`config.mk`:
```
export PLATFORM = asap7
export DESIGN_NAME = dma_req_arbiter
export DESIGN_NICKNAME = d
export VERILOG_FILES = /design/src/rtl/dma_req_arbiter.sv
export SDC_FILE = /design/constraint.sdc
export NUM_CORES = 1
export LEC_CHECK = 0
export BUFFER_PORTS_ARGS = -buffer_cell BUFx2_ASAP7_75t_R
export CAP_MARGIN = 20
export CORE_ASPECT_RATIO = 1.2
export CORE_MARGIN = 1
export CORE_UTILIZATION = 45
export CORNER = BC
export CTS_CLUSTER_SIZE = 10
export DETAILED_ROUTE_END_ITERATION = 7
export PLACE_DENSITY = 0.63
export SETUP_SLACK_MARGIN = 10.0
export SLEW_MARGIN = 20
export SYNTH_ARGS = -nofsm -noshare
export SYNTH_HDL_FRONTEND = slang
export SYNTH_SLANG_ARGS = --single-unit
```
`constraint.sdc`:
```
# times in ps, capacitances in fF
create_clock -name clock -period 590 [get_ports clock]
set_input_delay 118 -clock clock [delete_from_list [all_inputs] [get_ports clock]]
set_output_delay 118 -clock clock [all_outputs]
set_load 1 [all_outputs]
```
`src/rtl/dma_req_arbiter.sv`:
```
// Four-channel DMA request arbiter with HRQ/HLDA bus-hold handshake and per-channel byte counters.
// Latency: dreq->hrq 1 cycle, hlda->dack 1 cycle, last xfer_done->ch_done/dack low 1 cycle.
// Backpressure: host stalls via hlda; FIXED_PRIO_EN selects fixed priority instead of round-robin.
module dma_req_arbiter #(
  parameter int NCH   = 4,
  parameter int CNT_W = 8
) (
  input  logic             clock,
  input  logic             reset,
  input  logic [NCH-1:0]   dreq,
  input  logic             hlda,
  input  logic             xfer_done,
  input  logic             cfg_we,
  input  logic [1:0]       cfg_ch,
  input  logic [CNT_W-1:0] cfg_count,
  output logic             hrq,
  output logic [NCH-1:0]   dack,
  output logic [1:0]       dsel,
  output logic             busy,
  output logic [NCH-1:0]   ch_done,
  output logic [CNT_W-1:0] cnt_rd
);

  typedef enum logic [1:0] {
    S_IDLE,
    S_REQ,
    S_XFER,
    S_REL
  } state_t;

  state_t           state_q, state_d;
  logic [1:0]       dsel_q, dsel_d;
  logic             hrq_q, hrq_d;
  logic [NCH-1:0]   dack_q, dack_d;
  logic             busy_q, busy_d;
  logic [NCH-1:0]   ch_done_q, ch_done_d;
  logic [CNT_W-1:0] cnt_q [NCH];
  logic [CNT_W-1:0] cnt_d [NCH];

  logic [NCH-1:0]   elig;
  logic             win_vld;
  logic [1:0]       win_idx;
  logic             owned;
  logic             dec_en;
  logic             last_byte;

  always_comb begin
    elig = '0;
    for (int i = 0; i < NCH; i++) begin
      elig[i] = dreq[i] && (cnt_q[i] != '0);
    end
  end

`ifdef FIXED_PRIO_EN
  // Scan downward so the lowest-numbered eligible channel is the last assignment.
  always_comb begin
    win_vld = 1'b0;
    win_idx = '0;
    for (int i = NCH - 1; i >= 0; i--) begin
      if (elig[i]) begin
        win_vld = 1'b1;
        win_idx = 2'(i);
      end
    end
  end
`else
  logic [1:0] ptr_q, ptr_d;

  // Offsets from the pointer wrap naturally in the 2-bit index; smallest offset wins.
  always_comb begin
    logic [1:0] idx;
    idx     = '0;
    win_vld = 1'b0;
    win_idx = '0;
    for (int k = NCH - 1; k >= 0; k--) begin
      idx = ptr_q + 2'(k);
      if (elig[idx]) begin
        win_vld = 1'b1;
        win_idx = idx;
      end
    end
  end
`endif

  assign owned     = (state_q == S_REQ) || (state_q == S_XFER);
  assign dec_en    = (state_q == S_XFER) && xfer_done && (cnt_q[dsel_q] != '0);
  assign last_byte = dec_en && (cnt_q[dsel_q] == CNT_W'(1));

  always_comb begin
    for (int i = 0; i < NCH; i++) begin
      cnt_d[i] = cnt_q[i];
      if (dec_en && (dsel_q == 2'(i))) begin
        cnt_d[i] = cnt_q[i] - CNT_W'(1);
      end
      if (cfg_we && (cfg_ch == 2'(i)) && !(owned && (dsel_q == 2'(i)))) begin
        cnt_d[i] = cfg_count;
      end
    end
  end

  always_comb begin
    state_d   = state_q;
    dsel_d    = dsel_q;
    hrq_d     = hrq_q;
    dack_d    = dack_q;
    busy_d    = busy_q;
    ch_done_d = '0;
`ifndef FIXED_PRIO_EN
    ptr_d     = ptr_q;
`endif
    case (state_q)
      S_IDLE: begin
        if (win_vld) begin
          dsel_d  = win_idx;
          hrq_d   = 1'b1;
          busy_d  = 1'b1;
          state_d = S_REQ;
        end
      end
      S_REQ: begin
        if (!dreq[dsel_q]) begin
          hrq_d   = 1'b0;
          state_d = S_REL;
        end else if (hlda) begin
          dack_d         = '0;
          dack_d[dsel_q] = 1'b1;
          state_d        = S_XFER;
        end
      end
      S_XFER: begin
        if (last_byte) begin
          ch_done_d[dsel_q] = 1'b1;
          dack_d            = '0;
          hrq_d             = 1'b0;
          state_d           = S_REL;
        end else if (!dreq[dsel_q] || !hlda) begin
          dack_d  = '0;
          hrq_d   = 1'b0;
          state_d = S_REL;
        end
      end
      S_REL: begin
        hrq_d  = 1'b0;
        dack_d = '0;
        if (!hlda) begin
          busy_d  = 1'b0;
          state_d = S_IDLE;
`ifndef FIXED_PRIO_EN
          ptr_d   = dsel_q + 2'd1;
`endif
        end
      end
      default: state_d = S_IDLE;
    endcase
  end

  always_ff @(posedge clock or negedge reset) begin
    if (!reset) begin
      state_q   <= S_IDLE;
      dsel_q    <= '0;
      hrq_q     <= 1'b0;
      dack_q    <= '0;
      busy_q    <= 1'b0;
      ch_done_q <= '0;
      for (int i = 0; i < NCH; i++) begin
        cnt_q[i] <= '0;
      end
`ifndef FIXED_PRIO_EN
      ptr_q     <= '0;
`endif
    end else begin
      state_q   <= state_d;
      dsel_q    <= dsel_d;
      hrq_q     <= hrq_d;
      dack_q    <= dack_d;
      busy_q    <= busy_d;
      ch_done_q <= ch_done_d;
      for (int i = 0; i < NCH; i++) begin
        cnt_q[i] <= cnt_d[i];
      end
`ifndef FIXED_PRIO_EN
      ptr_q     <= ptr_d;
`endif
    end
  end

  assign hrq     = hrq_q;
  assign dack    = dack_q;
  assign dsel    = dsel_q;
  assign busy    = busy_q;
  assign ch_done = ch_done_q;
  assign cnt_rd  = cnt_q[cfg_ch];

endmodule

```
Word level (Yosys, flattened, before mapping) --
Cells that the tools add are included.
Storage, ports and cells: register bits 48, word-level logic and storage cells 154, output and inout port bits 20
Operators by class: $add $sub $neg 8, reduce and logical (&&, ||, !) cells 52, equal/unequal tests 17, multiplexer cells 55, bitwise operators 3, $lt $le $gt $ge 8
Operators with widths (number):
- 8-bit 2-to-1 mux | 12
- 8-bit nonzero test | 5
- 8-bit binary-select mux with 2-bit select | 2
- 8-bit by 1-bit subtractor with 8-bit output, second input constant | 4
- 1-bit logical AND | 24
- 4-bit 2-to-1 mux | 6
- 2-bit 2-to-1 mux | 10
- 2-bit by 3-bit < comparator with 1-bit output, second input constant | 5
- 1-bit 2-to-1 mux | 15
- 2-bit == test, second input constant | 6
- 4-bit one-hot mux with 3 select lines | 1
- 1-bit binary-select mux with 2-bit select | 5
- 2-bit nonzero test | 5
- 8-bit by 1-bit == test with 1-bit output, second input constant | 1
- 2-bit inequality test, second input constant | 4
- 2-bit one-hot mux with 4 select lines | 1
- 4-bit AND reduction | 2
- 2-bit by 1-bit == test with 1-bit output, second input constant | 3
- 3-bit >= comparator, second input constant | 2
- 1-bit logical NOT | 6
- 2-bit logical NOT | 3
- 2-bit NOT with 3-bit output | 2
- 3-bit AND reduction | 2
- 2-bit by 1-bit adder with 2-bit output, second input constant | 2
- other kinds (12) | 15

Longest topological paths before layout --
Gate-level depths: netlist (run 1).
depth after elaboration 10, gate-level depth with buffers 9

Worst setup path after synthesis (run 1) --
OpenSTA, ideal clock, no wires.
path kind in2out, start input cfg_ch[0], end output cnt_rd[4], setup slack 263.5 ps, path buffers 2, arrival time 208.5 ps, cell stages on the path 4, data required time 472.0 ps, cell sequence BUFx2 BUFx2 OA211x2 AO21x1
Between the ends: longest elaborated chain between the ends 4
RTL lines:
- start, declared | line 14 | input logic [1:0] cfg_ch,
- 2-bit NOT with 3-bit output (not written as such) | line 192 | assign cnt_rd = cnt_q[cfg_ch];
- 8-bit binary-select mux with 2-bit select | line 192
- 8-bit 2-to-1 mux (not written as such) (2 in series) | line 192
- end, declared | line 21 | output logic [CNT_W-1:0] cnt_rd
No other way between the ends. The select of a mux whose other input is x is not followed.

Final worst setup path (run 1) --
start input cfg_ch[0], end output cnt_rd[6]
Same word-level chain as after synthesis.

==> flow_metrics.py, run 1 <==
metrics = {
    "cts": {
        "ctsHtreeMaxLevel": 2,
        "root_buffer": "BUFx4",
        "clock_path_buffers": 2,
        "clock-sinks": 48,
        "cts_tree": "built",
        "clkSlewWorstSetupHoldPaths_ps": 20,
        "hold_buffers": 0,
        "post-cts-setup-buffer-count": 0,
        "cts_resized": 0,
        "cts_buffers": 5,
        "clock_latency_ps": 44,
    },
    "worst_setup_path": {
        "required_ps": 472,
        "cp_cell_sequence": "BUFx2 > INVx1 > NAND2x1 > OA211x2 > AO21x1 > BUFx2",
        "cp_max_fo": 33,
        "slowest_delay_ps": 41,
        "path_class": "in2out",
        "path_common_cell": "BUFx2",
        "startpoint_type": "input pin",
        "slowest_stage": "BUFx2",
        "end_kind": "output port",
        "arrival_ps": 259,
    },
    "routing": {
        "drtPass1Iterations": 4,
        "drc": 0,
        "vias": 4432,
        "drt_iter0_markers": 101,
        "drtAntennaViolNets": 0,
        "wl_m4_um": 104,
        "detail_route.wirelength_um": 1310,
        "m2_length_um": 486,
        "routed.top_layer": "M5",
        "viasPerCell": 7.44,
        "dr_wl_m3_um": 685,
        "wl_per_cell_um": 2.19,
    },
    "timing": {
        "period_needed_ps": 377,
        "max_freq_mhz": 2650,
        "rsz0062_at_grt": "false",
        "setup_viol": 0,
        "setup_tns_ps": 0,
        "finalHoldViolations": 0,
        "clock-skew-final_ps": 3.66,
        "tightest_slew_ps": 166,
        "max-slew-margin-rel_pct": 48.0,
        "whs_ps": 47.2,
        "fin_crit_sh_pct": 63.9,
        "slew_viol_final": 0,
    },
    "final_layout": {
        "stdcell_count": 596,
        "nets": 525,
        "final-seq-area_um2": 18.2,
        "drive_gt1_share_pct": 28.9,
        "fin_area_um2": 63.0,
        "area_delta_synth_final_pct": 11.1,
        "multi_input_area_um2": 34.0,
        "antenna_cells_inserted": 0,
        "utilization_pct": 50.8,
        "fill_cells": 706,
    },
    "global_routing": {
        "grt_max_degree": 49,
        "grt_pass1_wl_um": 2060,
        "first_global_vias": 4062,
        "overflow": 0,
        "track_usage_pct": 9.22,
    },
    "yosys": {
        "synth_area_per_cell_um2": 0.130,
        "yosys.area.top_type": "DFFASRHQNx1",
        "synth_cell_types": 40,
        "synth_most_common_cell": "INVx1",
        "ys_seq_area_share_pct": 32.1,
        "synth_cells": 437,
        "ys_seq_elements": 48,
        "yosys_warnings": 1,
        "synthTopCellsByCount": "INVx1 (54), DFFASRHQNx1 (48), AO21x1 (40), NAND2x1 (35), AND2x2 (30)",
        "synth.top_cell.area_share_pct": 32.1,
        "syn_area_um2": 56.7,
        "synthTopCellsByArea": "DFFASRHQNx1 (32%), AO21x1 (6.2%), NAND2x1 (5.4%)",
        "synth_ff_type": "DFFASRHQNx1",
        "async_reset_ff_share_pct": 100,
    },
    "floorplanning": {
        "die_h_um": 14.3,
        "die_x_um": 12.2,
        "io-pin-count": 39,
        "core_um2": 124,
        "start_util_pct": 45.7,
        "die_area_um2": 175,
        "num_rows": 45,
    },
    "pwr": {
        "p_per_area_mw_per_mm2": 12500,
        "power.leakage_nw": 30.5,
        "irDropWorstVdd_uv": 2830,
    },
    "hold_path": {
        "hold_class": "reg2reg",
    },
    "placement": {
        "dp_hpwl_um": 1020,
        "dp.cells": 589,
        "place_area_um2": 62.1,
        "port_buffers": 38,
        "gp_congestion": 0.592,
    },
    "run": {
        "drv_cap": 0,
    },
    "outcome": {
        "status": "completed",
    },
}
-- area by class of cell --
cell class	count	share of cell area (%)
flip-flops and latches	48	28.9
repair buffers	38	4.40
multi-input cells	310	54.1
clock buffers	7	1.30
well taps	90	4.17
tie cells	48	3.33
inverters	55	3.84
-- flip-flops by register name, summed over array words and instances, names as in the netlist --
name,cells
cnt_q,32
state_q,2
dack,4
ch_done,4
dsel,2
busy,1
hrq,1
ptr_q,2
-- per-layer routing --
layer,track usage [%],up-vias
M1,-,1651
M2,20.4,2513
M3,19.7,239
M4,2.17,29
M5,2.19,0
M6,0,0
M7,0,-
-- path summary, 6_finish.rpt --
| check | startpoint | end | slack [ps] | cells past startpoint |
|---|---|---|---|---|
| worst max-delay path | cfg_ch[0] | cnt_rd[6] | 213 | 6 |
| worst min-delay path | dack[1] | dack[1] | 47 | 2 |
| worst max register to register | dsel[0] | cnt_q[25] | 269 | 6 |
| worst min register to register | dack[1] | dack[1] | 47 | 2 |
| max in group asynchronous | reset | ch_done[1] | 453 | 1 |
| min in group asynchronous | reset | cnt_q[14] | 102 | 1 |
-- stage by stage --
step,worst slack [ps],power [mW]
floorplan,264,0.666
global placement,216,0.716
detailed placement,212,0.719
CTS,212,0.791
global route,208,0.821
finish,213,0.790
-- kinds of logic (layout without fill, tap and decap cells) --
group | count (synthesis) | count (layout) | share of synthesized area [%]
and+or+nand+nor | 159 | 159 | 25.9
AOI/OAI and AO/OA | 145 | 145 | 32.4
buffers and inverters | 78 | 100 | 7.75
DFF | 48 | 48 | 32.1
xor gates and xnor gates | 6 | 6 | 1.70
other | 1 | 48 | 0.0772
-- placed cells by master, fill, tap and decap left out, types with 8 or more instances in the layout --
cell	synthesis	layout
OR3x1	19	19
OA211x2	23	23
OA21x2	11	11
AND4x1	11	11
NOR2x1	20	20
AO21x1	40	40
AOI21x1	12	12
OR2x2	9	9
AO31x2	9	9
AND2x2	30	30
TIEHIx1	1	48
OAI21x1	11	11
INVx1	54	54
AND3x1	18	18
BUFx2	15	39
DFFASRHQNx1	48	48
NAND2x1	35	35
AO32x1	8	8
-- worst max-delay path, delay by kind of cell --
family	cells	cell delay [ps]
AOI/OAI and AO/OA	2	42
buffers and inverters	3	88
and+or+nand+nor	1	8
-- where the power goes --
part	leakage, nW	total (mW)	internal, mW	switching (mW)
Combinational	24.3	0.427	0.205	0.223
Clock	0.652	0.0723	0.0340	0.0383
Sequential	5.53	0.290	0.188	0.103
No activity file was read; power rests on OpenSTA's default activity.
==> run 2: changes to the inputs <==
Clock period 590 ps to 360 ps, I/O delays scaled along.
==> run 2 against run 1 <==
  * Hold slack got worse by 1.2 ps
  * Wire length increased by 5.9%
  * First-iteration DRC count decreased by 9.9%
  * Register-to-register slack got worse by 180 ps
  * Sequential power increased by 60%
  * Final cell count increased by 0.50%
  * Critical path type is now reg2reg
  * Critical endpoint is now cnt_q[5]
  * Largest cell class unchanged
==> flow_metrics.py, run 2 (synthesis results as in run 1) <==
metrics = {
    "final_layout": {
        "stdcell_count": 599,
        "drive_gt1_share_pct": 29.3,
        "multi_input_area_um2": 34.0,
        "nets": 528,
        "area_delta_synth_final_pct": 11.6,
        "most-common-layout-cells": "INVx1 (54), DFFASRHQNx1 (48), TIEHIx1 (48)",
        "final-seq-area_um2": 18.2,
        "regMostFlops": "cnt_q",
        "antenna_cells_inserted": 0,
        "fill_cells": 733,
        "largest_register_ffs": 32,
        "final_common_cell": "INVx1",
    },
    "timing": {
        "setup_tns_ps": 0,
        "clock-skew-final_ps": 3.92,
        "max-slew-margin-rel_pct": 48.9,
        "max_freq_mhz": 3630,
        "tightest_slew_ps": 164,
        "finalHoldViolations": 0,
        "rsz0062_at_grt": "false",
        "slew_viol_final": 0,
        "whs_ps": 46.1,
        "setup_viol": 0,
        "fin_crit_sh_pct": 76.5,
        "period_needed_ps": 275,
    },
    "routing": {
        "dr_wl_m3_um": 731,
        "drtPass1Iterations": 3,
        "wl_m4_um": 103,
        "detail_route.wirelength_um": 1380,
        "drt_iter0_markers": 91,
        "vias": 4449,
        "viasPerCell": 7.43,
        "wl_per_cell_um": 2.31,
        "drc": 0,
        "m2_length_um": 528,
        "drtAntennaViolNets": 0,
    },
    "global_routing": {
        "track_usage_pct": 9.58,
        "grt_pass1_wl_um": 2110,
        "grt_max_degree": 49,
        "first_global_vias": 3943,
        "overflow": 0,
    },
    "placement": {
        "dp.cells": 592,
        "gp_congestion": 0.583,
        "port_buffers": 38,
        "dp_hpwl_um": 1070,
    },
    "worst_setup_path": {
        "cp_max_fo": 10,
        "reg2reg_slack_ps": 85,
        "path_class": "reg2reg",
        "cp-startpoint": "dsel[1]",
        "arrival_ps": 317,
        "startpoint_type": "flop",
        "end_kind": "flop",
        "endpoint": "cnt_q[5]",
        "r2r-start": "dsel[1]",
        "required_ps": 402,
        "worst_r2r_endpoint": "cnt_q[5]",
        "ff2ff_path_depth": 7,
    },
    "cts": {
        "cts_resized": 0,
        "root_buffer": "BUFx4",
        "clkSlewWorstSetupHoldPaths_ps": 21,
        "clock-sinks": 48,
        "hold_buffers": 0,
        "clock_path_buffers": 2,
        "cts_tree": "built",
        "ctsHtreeMaxLevel": 2,
        "cts_buffers": 5,
        "post-cts-setup-buffer-count": 0,
        "clock_latency_ps": 45,
    },
    "floorplanning": {
        "num_rows": 45,
        "die_area_um2": 175,
        "io-pin-count": 39,
        "die_h_um": 14.3,
        "start_util_pct": 45.7,
        "die_x_um": 12.2,
        "core_um2": 124,
    },
    "pwr": {
        "p_sw_share_pct": 46.5,
        "seq_power_share_pct": 35.4,
        "p_clk_share_pct": 9.2,
        "switchingPower_mw": 0.609,
        "irDropWorstVdd_uv": 4430,
        "p_per_area_mw_per_mm2": 20700,
        "power.leakage_nw": 30.7,
        "internal_power_mw": 0.700,
        "p_comb_share_pct": 55.4,
    },
    "hold_path": {
        "hold_class": "in2reg",
    },
    "run": {
        "drv_cap": 0,
    },
    "outcome": {
        "status": "completed",
    },
}
## run 2: cell count changes in the layout (fill, tap and decap cells not counted)
cell	delta
BUFx3	+3
## run 2: power groups by stage
stage	logic, mW	clock network [mW]	registers (mW)
2_1_floorplan	0.701	0	0.391
3_3_place_gp	0.716	0	0.467
3_5_place_dp	0.719	0	0.468
4_1_cts	0.721	0.122	0.462
5_1_grt	0.753	0.129	0.471
6_report	0.725	0.121	0.463
## run 2: area by class of cell
cell class / instances / share of cell area, %
Tie cell: 48 / 3.32
Tap cell: 90 / 4.15
Clock buffer: 7 / 1.29
Sequential cell: 48 / 28.8
Multi-Input combinational cell: 310 / 53.8
Timing Repair Buffer: 41 / 4.80
Inverter: 55 / 3.83
## run 2: metal layers
metal | share of wire, % | track usage [%] | vias to the layer above
M1 | - | - | 1657
M2 | 38 | 21.5 | 2545
M3 | 53 | 20.6 | 229
M4 | 7.4 | 2.04 | 18
M5 | 1.5 | 1.96 | 0
M6 | 0 | 0 | 0
M7 | 0 | 0 | -
## run 2: stage by stage
step | power [mW] | cell area [um2] | worst slack, ps | utilization (%)
5_1_grt | 1.35 | 63.2 | 76.2 | 51.0
6_report | 1.31 | 63.2 | 84.7 | 51.0
4_1_cts | 1.30 | 63.2 | 88.0 | 51.0
3_3_place_gp | 1.18 | 62.4 | 90.2 | 50.3
2_1_floorplan | 1.09 | 58.7 | 126 | -
3_5_place_dp | 1.19 | 62.4 | 88.1 | 50.3
## run 2: how the worst min path moves through the flow
stage	startpoint	end	slack, ps	cells past startpoint
after floorplan	cnt_q[31]	cnt_q[31]	45	1
after global placement	dack[0]	dack[0]	47	2
after detailed placement	dack[1]	dack[1]	47	2
after CTS	cfg_count[4]	cnt_q[4]	45	3
after global routing	hlda	state_q[1]	44	2
final	cfg_count[4]	cnt_q[4]	46	3
## run 2: critical path: stages, from the launching register on
cell,delay [ps]
DFFASRHQNx1,66
BUFx3,30
OR2x2,28
OAI22x1,18
AOI221x1,30
AO31x2,35
OR5x1,35
OA211x2,26
==> run 3: changes to the inputs <==
Settings changed: ABC_AREA from default to 1, PLACE_DENSITY 0.63 to 0.65.
Clock period 360 ps to 250 ps, I/O delays scaled along.
==> run 3 against run 2 <==
  * Via count up 0.83%
  * Global-route usage decreased by 0.73 points
  * Non-clock buffer count rose by 47
  * Sequential cell count is the same
  * Die area rose by 3.4%
  * Synthesized cell count rose by 7.8%
  * First-iteration DRC count rose by 16%
  * Hold slack got worse by 25 ps
  * Wire length fell by 5.4%
  * Clock power up 43%
  * Critical path depth rose by 5
==> flow_metrics.py, run 3 <==
metrics = {
    "worst_setup_path": {
        "startpoint_type": "flop",
        "end_kind": "flop",
        "cp_max_fo": 16,
        "required_ps": 281,
        "arrival_ps": 269,
        "path_class": "reg2reg",
        "ff2ff_path_depth": 12,
    },
    "yosys": {
        "async_reset_ff_share_pct": 100,
        "yosys.area.top_type": "DFFASRHQNx1",
        "synth_cells": 471,
        "synth_most_common_cell": "NAND2x1",
        "ys_seq_elements": 48,
        "syn_area_um2": 58.9,
        "synthTopCellsByArea": "DFFASRHQNx1 (31%), NAND2x1 (10%), OAI21x1 (7.9%)",
        "synth_ff_type": "DFFASRHQNx1",
        "synth.top_cell.area_share_pct": 30.9,
        "yosys_warnings": 1,
        "synth_cell_types": 32,
        "synth_area_per_cell_um2": 0.125,
        "synthTopCellsByCount": "NAND2x1 (69), INVx1 (65), DFFASRHQNx1 (48), NOR2x1 (46), OAI21x1 (40)",
        "ys_seq_area_share_pct": 30.9,
    },
    "routing": {
        "drc": 0,
        "viasPerCell": 6.46,
        "drt_iter0_markers": 106,
        "drtAntennaViolNets": 0,
        "drtPass1Iterations": 3,
        "vias": 4486,
        "wl_per_cell_um": 1.89,
        "detail_route.wirelength_um": 1310,
    },
    "timing": {
        "setup_tns_ps": 0,
        "rsz0062_at_grt": "true",
        "slew_viol_final": 0,
        "finalHoldViolations": 0,
        "fin_crit_sh_pct": 95.4,
        "setup_viol": 0,
        "clock-skew-final_ps": 3.14,
        "whs_ps": 21.2,
        "period_needed_ps": 239,
        "max-slew-margin-rel_pct": 67.2,
        "max_freq_mhz": 4190,
        "setup_slack_ps": 11.4,
        "tightest_slew_ps": 105,
    },
    "cts": {
        "ctsHtreeMaxLevel": 2,
        "clock-sinks": 48,
        "root_buffer": "BUFx4",
        "clock_path_buffers": 2,
        "clock_latency_ps": 44,
        "cts_tree": "built",
        "cts_buffers": 5,
        "clkSlewWorstSetupHoldPaths_ps": 19,
        "hold_buffers": 0,
    },
    "final_layout": {
        "multi_input_area_um2": 36.2,
        "regMostFlops": "cnt_q",
        "drive_gt1_share_pct": 30.4,
        "final_common_cell": "NAND2x1",
        "most-common-layout-cells": "NAND2x1 (66), INVx1 (65), DFFASRHQNx1 (48), TIEHIx1 (48), NOR2x1 (43)",
        "antenna_cells_inserted": 0,
        "largest_register_ffs": 32,
        "final-seq-area_um2": 18.2,
        "area_delta_synth_final_pct": 20.7,
        "fill_cells": 747,
        "nets": 621,
        "utilization_pct": 55.0,
    },
    "floorplanning": {
        "die_x_um": 12.4,
        "num_rows": 46,
        "core_um2": 129,
        "die_area_um2": 181,
        "start_util_pct": 45.5,
        "io-pin-count": 39,
        "die_h_um": 14.5,
    },
    "placement": {
        "dpl_worst_slack_ps": 9.98,
        "port_buffers": 38,
        "dp_hpwl_um": 1030,
        "gp_congestion": 0.556,
    },
    "hold_path": {
        "hold_class": "in2async",
    },
    "run": {
        "drv_cap": 0,
    },
    "global_routing": {
        "grt_pass1_wl_um": 2000,
        "first_global_vias": 4139,
        "track_usage_pct": 8.85,
        "grt_max_degree": 30,
        "overflow": 0,
    },
    "pwr": {
        "p_per_area_mw_per_mm2": 32900,
        "irDropWorstVdd_uv": 11500,
        "finalPower_mw": 2.34,
        "power.leakage_nw": 38.3,
    },
    "outcome": {
        "status": "completed",
    },
}
[run 3: cell types whose count changed in the layout (fill, tap and decap cells not counted), sizes merged, moves of 13 or more]
cell	delta
OA21	+14
NOR2	+32
AOI21	+21
OR3	-19
OAI21	+29
OA211	-23
INV	+18
AND4	-13
NAND2	+47
BUF	+47
[run 3: metrics by stage]
| step | std cells | area, um2 |
|---|---|---|
| floorplan | 518 | 61.0 |
| global placement | 659 | 67.3 |
| detailed placement | 659 | 67.3 |
| CTS | 666 | 68.1 |
| global route | 694 | 71.2 |
| finish | 694 | 71.2 |
[run 3: cell families (layout without fill, tap and decap cells)]
kind of cell,Yosys count,after routing,share of synthesized area [%]
AO/OA/AOI/OAI,159,159,30.5
buffers and inverters,84,168,8.29
XOR/XNOR,10,10,2.72
flip-flops,48,48,30.9
AND/OR/NAND/NOR,169,169,27.5
other,1,48,0.0742
[run 3: critical path, stage by stage (launching register included)]
cell and delay, ps:
DFFASRHQNx1 41, BUFx3 22, INVx5 9, NOR2x2 16, OAI21x1 15, NAND2x2 13, NOR2x2 10, NAND2x2 12
OAI21x1 16, OAI21x1 15, BUFx6f 21, NOR2x1 13, AOI21x1 11
[run 3: repair_timing]
item | CTS | global route
gates cloned | 0 | 1
resized for setup | 1 | 10
pin swaps | 1 | 4
setup buffers | 0 | 27
endpoints found under the setup margin | 3 | 23
hold endpoints to repair | 0 | 0
[run 3: layer usage]
metal | vias to the layer above | wire [um] | GRT usage (%)
M7 | - | 0 | 0
M6 | 0 | 0 | 0
M5 | 0 | 21 | 1.77
M4 | 24 | 114 | 2.20
M3 | 206 | 723 | 19.8
M2 | 2505 | 449 | 18.8
M1 | 1751 | - | -
[run 3: final cells by class]
| class | instances | area share, % |
|---|---|---|
| clock buffers | 7 | 1.15 |
| inverters | 73 | 4.88 |
| multi-input cells | 338 | 50.8 |
| flip-flops and latches | 48 | 25.6 |
| well taps | 92 | 3.77 |
| tie cells | 48 | 2.95 |
| repair buffers | 88 | 10.9 |
[run 3: report_power, final]
group	switching, mW	leakage (nW)	internal, mW
registers	0.113	5.51	0.448
logic	0.916	32.1	0.695
clock network	0.0924	0.652	0.0803
total	1.12	38.3	1.22
[run 3: path summary, 6_finish.rpt]
check                             startpoint  slack [ps]   endpoint
min in group clock              cfg_count[3]          32  cnt_q[27]
worst max-delay path                 dsel[1]          11   cnt_q[8]
worst max register to register       dsel[1]          11   cnt_q[8]
max in group asynchronous              reset         170  cnt_q[25]
worst min register to register       dack[0]          38    dack[0]
worst min-delay path                   reset          21       busy
